==> config.mk <==
export PLATFORM = asap7
export DESIGN_NAME = trans_chroma_pipe
export DESIGN_NICKNAME = d
export VERILOG_FILES = /design/src/rtl/trans_chroma_pipe.sv
export SDC_FILE = /design/constraint.sdc
export NUM_CORES = 2
export LEC_CHECK = 0
export ABC_AREA = 1
export BUFFER_PORTS_ARGS = -buffer_cell BUFx2_ASAP7_75t_R
export CORE_ASPECT_RATIO = 0.6
export CORE_MARGIN = 1.5
export CORE_UTILIZATION = 45
export CORNER = TC
export DETAILED_ROUTE_END_ITERATION = 7
export PLACE_DENSITY = 0.63
export SYNTH_ARGS = -nofsm -noshare
export SYNTH_HDL_FRONTEND = slang
export SYNTH_SLANG_ARGS = --single-unit
==> constraint.sdc <==
# times in ps, capacitances in fF
create_clock -name clk -period 1170 [get_ports clk]
set_clock_uncertainty 5 [all_clocks]
set_input_delay 234 -clock clk [delete_from_list [all_inputs] [get_ports clk]]
set_output_delay 234 -clock clk [all_outputs]
set_load 3 [all_outputs]
==> src/rtl/trans_chroma_pipe.sv <==
// trans_chroma_pipe: 6-stage luma-gated nonlinear chroma transform over NCH channels with valid/ready and an external sync LUT.
// Define TRANS_SAT_EN to clamp the transformed sum to [0, 255<<FRAC].
module trans_chroma_pipe #(
  parameter int NCH    = 2,
  parameter int FP_W   = 20,
  parameter int FRAC   = 8,
  parameter int K_L    = 125,
  parameter int K_H    = 188,
  parameter int CENTER = 27904
) (
  input  logic                  clk,
  input  logic                  rst_n,
  input  logic                  in_valid,
  output logic                  in_ready,
  input  logic [7:0]            y_in,
  input  logic [8*NCH-1:0]      c_in,
  output logic [7:0]            lut_y,
  output logic                  lut_rd_en,
  input  logic [FP_W*NCH-1:0]   lut_mean,
  input  logic [FP_W*NCH-1:0]   lut_width,
  output logic                  out_valid,
  input  logic                  out_ready,
  output logic [FP_W*NCH-1:0]   out_data
);
  localparam int CW = 8*NCH;
  localparam logic signed [FP_W-1:0] SMAX = FP_W'(255 << FRAC);
  logic stall;
  logic [CW-1:0] c0_q, c0_d, c1_q, c1_d, c2_q, c2_d, c3_q, c3_d, c4_q, c4_d;
  logic [7:0] lut_y_q, lut_y_d;
  logic [5:0] v_q, v_d;
  logic [4:0] p_q, p_d;
  logic [NCH-1:0][FP_W-1:0] diff_q, diff_d, w_q, w_d, prod_q, prod_d, sum_q, sum_d, out_q, out_d;
  logic signed [2*FP_W-1:0] full;
  logic signed [FP_W-1:0] sat;
  assign stall     = v_q[5] & ~out_ready;
  assign in_ready  = ~stall;
  assign lut_rd_en = ~stall;
  assign lut_y     = lut_y_q;
  assign out_valid = v_q[5];
  assign out_data  = out_q;
  // The LUT output seen while a pixel sits in S1 belongs to it, so S2 consumes it directly.
  always_comb begin
    c0_d = c0_q; c1_d = c1_q; c2_d = c2_q; c3_d = c3_q; c4_d = c4_q;
    lut_y_d = lut_y_q; v_d = v_q; p_d = p_q;
    diff_d = diff_q; w_d = w_q; prod_d = prod_q; sum_d = sum_q; out_d = out_q;
    full = '0;
    sat = '0;
    if (!stall) begin
      v_d = {v_q[4:0], in_valid};
      p_d = {p_q[3:0], (32'(y_in) >= K_L) && (32'(y_in) <= K_H)};
      c0_d = c_in; c1_d = c0_q; c2_d = c1_q; c3_d = c2_q; c4_d = c3_q;
      lut_y_d = y_in;
      for (int i = 0; i < NCH; i++) begin
        diff_d[i] = {{(FP_W-8-FRAC){1'b0}}, c1_q[8*i+:8], {FRAC{1'b0}}} - lut_mean[FP_W*i+:FP_W];
        w_d[i] = lut_width[FP_W*i+:FP_W];
        full = $signed(diff_q[i]) * $signed(w_q[i]);
        prod_d[i] = FP_W'(full >>> FRAC);
        sum_d[i] = prod_q[i] + FP_W'(CENTER);
`ifdef TRANS_SAT_EN
        sat = $signed(sum_q[i]) < 0 ? '0 : ($signed(sum_q[i]) > SMAX ? SMAX : $signed(sum_q[i]));
`else
        sat = $signed(sum_q[i]);
`endif
        out_d[i] = p_q[4] ? {{(FP_W-8-FRAC){1'b0}}, c4_q[8*i+:8], {FRAC{1'b0}}} : sat;
      end
    end
  end
  always_ff @(posedge clk or negedge rst_n) begin
    if (!rst_n) begin
      c0_q <= '0; c1_q <= '0; c2_q <= '0; c3_q <= '0; c4_q <= '0;
      lut_y_q <= '0; v_q <= '0; p_q <= '0;
      diff_q <= '0; w_q <= '0; prod_q <= '0; sum_q <= '0; out_q <= '0;
    end else begin
      c0_q <= c0_d; c1_q <= c1_d; c2_q <= c2_d; c3_q <= c3_d; c4_q <= c4_d;
      lut_y_q <= lut_y_d; v_q <= v_d; p_q <= p_d;
      diff_q <= diff_d; w_q <= w_d; prod_q <= prod_d; sum_q <= sum_d; out_q <= out_d;
    end
  end
endmodule

==> out/qor.yml <==
cp_max_fo: 16
gp_congestion: 0.630
m3_length_um: 4740
num_vias: 33700
post-cts-setup-buffers: 0
startpoint: "diff_q[10]"
crit_type: "reg -> reg"
clock_path_buffers: 3
layout-drive-gt1-share_pct: 18.2
cts_tree: "done"
final-seq-area_um2: 113
synth_top_area_cell: "DFFASRHQNx1"
start_util_pct: 45.5
reg2reg_depth: 18
final_util_pct: 48.4
synthAdderAreaFrac_pct: 22.1
slew_headroom_pct: -12.6
wl_um: 11700
reg2reg_to: "prod_q[19]"
end_kind: "register"
rsz0062_at_grt: "false"
clk_pin_slew_worst_paths_ps: 19
n_fill_cell: 5964
layout.cells.non_filler: 4843
grt_pass1_vias: 30800
synthCells: 4272
overflow: 0
numCtsBuffers: 18
finalNetCount: 5245
cap_violations: 0
drt-m2-wl_um: 4790
drv_slew: 87
violations: "slew limit"
hpwl_um: 9470
hold_path_class: "reg -> reg"
crit_top_cell: "FAx1"
antennaDiodeCount: 0
drc: 0
track_usage_pct: 10.6
reg2reg_from: "diff_q[10]"
final_common_cell: "INVx1"
fin_crit_sh_pct: 82.9
layout_common_cells: "INVx1, NOR2x1, FAx1"
status: "finished with violations"
regToRegSetupSlack_ps: 201
syn_area_um2: 504
io_buffers: 158
setup_viol: 0
ys_warn_count: 1
cp.arrival_ps: 1024
hold_start: "c2_q[1]"
die_x_um: 46.2
synth-xor-area-share_pct: 9.82
min_period_ps: 969
avgSynthCellArea_um2: 0.118
worstPathRequired_ps: 1225
cp_slowest_cell: "DFFASRHQNx1"
max_stage_delay_ps: 140
path_buf_inv: 3
dieArea_um2: 1340
firstDrtPassIters: 4
worstSkewPairLatency_ps: 84
cts_hold_buf: 0
rows: 95
post_cts_resized: 0
wl_per_cell_um: 2.42
pre_cts_slack_ps: 208
core_area_um2: 1110
synth.area.top_cells: "DFFASRHQNx1, FAx1, NOR2x1, INVx1, XOR2x2"
h-tree-depth: 1
clock-sinks: 299
synth_compound_area_share_pct: 11.0
min_path_cells: 1
crit_family: "adder cells"
dr_wl_m4_um: 1890
worstPathCellList: "INVx1, NAND2x1, FAx1, INVx1, FAx1, FAx1, INVx1, FAx1, FAx1, FAx1, XOR2x2, XOR2x2, XOR2x2, AND2x2, AND3x1, AOI21x1, XOR2x1, OAI21x1"
ys_types: 38
vias_per_cell: 6.95
multi_input_area_um2: 326
hold_violations: 0
synth_simple_gate_area_share_pct: 21.8
setup_slack_ps: 201
cp-start-kind: "register"
cts-root-buf: "BUFx16f"
synth_seq_area_share_pct: 22.5
synth_comb_area_leader: "adder cells"
finalSetupTns_ps: 0
io_pins: 159
ys_seq_elements: 299
whs_endpoint: "c2_q[1]"
ant_nets: 0
yosysTopAreaCellShare_pct: 22.5
die_h_um: 28.9
drt_iter0_drc: 924
grt_start_max_net_pins: 162
place_inst: 4810
area_growth_syn_to_layout_pct: 6.35
max_freq_mhz: 1030
grt_pass1_wl_um: 17900
max_slew.worst_pin.slew_ps: 360
[worst max path at each step]
stage	depth (start not counted)	slack (ps)	to
after floorplan	22	269	prod_q[38]
after global placement	22	212	prod_q[38]
after detailed placement	21	208	prod_q[39]
after CTS	22	203	prod_q[38]
after global routing	23	161	prod_q[37]
final	18	201	prod_q[19]
[cell usage after synthesis, drive strengths merged]
library cell  count
INV            1103
NOR2            836
FA              544
AO21            328
DFFASRHQN       299
XOR2            268
AND2            235
BUF             217
NAND2            95
OAI21            95
AOI21            47
AND3             43
XNOR2            39
OR3              26
OA21             20
AO32             19
OA22             14
OR2              11
AO22             10
OAI22             6
AO221             5
MAJ               4
AOI22             3
AO31              1
OA211             1
OR4               1
OR5               1
TIEHI             1
[kinds of logic after synthesis]
| group | Yosys count |
|---|---|
| buffers and inverters | 1320 |
| AOI/OAI and AO/OA | 549 |
| xor gates and xnor gates | 307 |
| DFF | 299 |
| and+or+nand+nor | 1248 |
| other | 1 |
| adders and majority gates | 548 |
[cell type report]
cell class	instances	share of cell area, %
clock buffer	23	1.54
tap	238	1.29
inverter	1103	9.01
clock inverter	9	0.448
multi-input combinational	2652	60.8
tie	299	2.44
timing repair buffer	220	3.34
sequential	299	21.1
[through the flow]
step | cell area, µm² | hold slack (ps)
2_1_floorplan | 518 | 49.5
3_3_place_gp | 525 | 51.3
3_5_place_dp | 525 | 51.9
4_1_cts | 536 | 51.5
5_1_grt | 537 | 52.7
6_report | 537 | 50.9
[routing by layer]
layer | up-vias | global-route usage (%) | share of wire, %
M1 | 11500 | - | -
M2 | 19600 | 29.1 | 41
M3 | 2435 | 17.5 | 40
M4 | 226 | 4.43 | 16
M5 | 2 | 1.40 | 2.5
M6 | 0 | 0 | 0
M7 | - | 0 | 0
[registers in the layout, indices dropped and copies added, names as in the netlist]
signal    count
c0_q         16
c4_q         16
c1_q         16
w_q          40
lut_y         8
diff_q       40
prod_q       40
sum_q        40
c2_q         16
p_q           5
v_q           6
c3_q         16
out_data     40
Power is not shown: default switching activity piles up to over one toggle a cycle in this logic, so the estimate is an artifact.
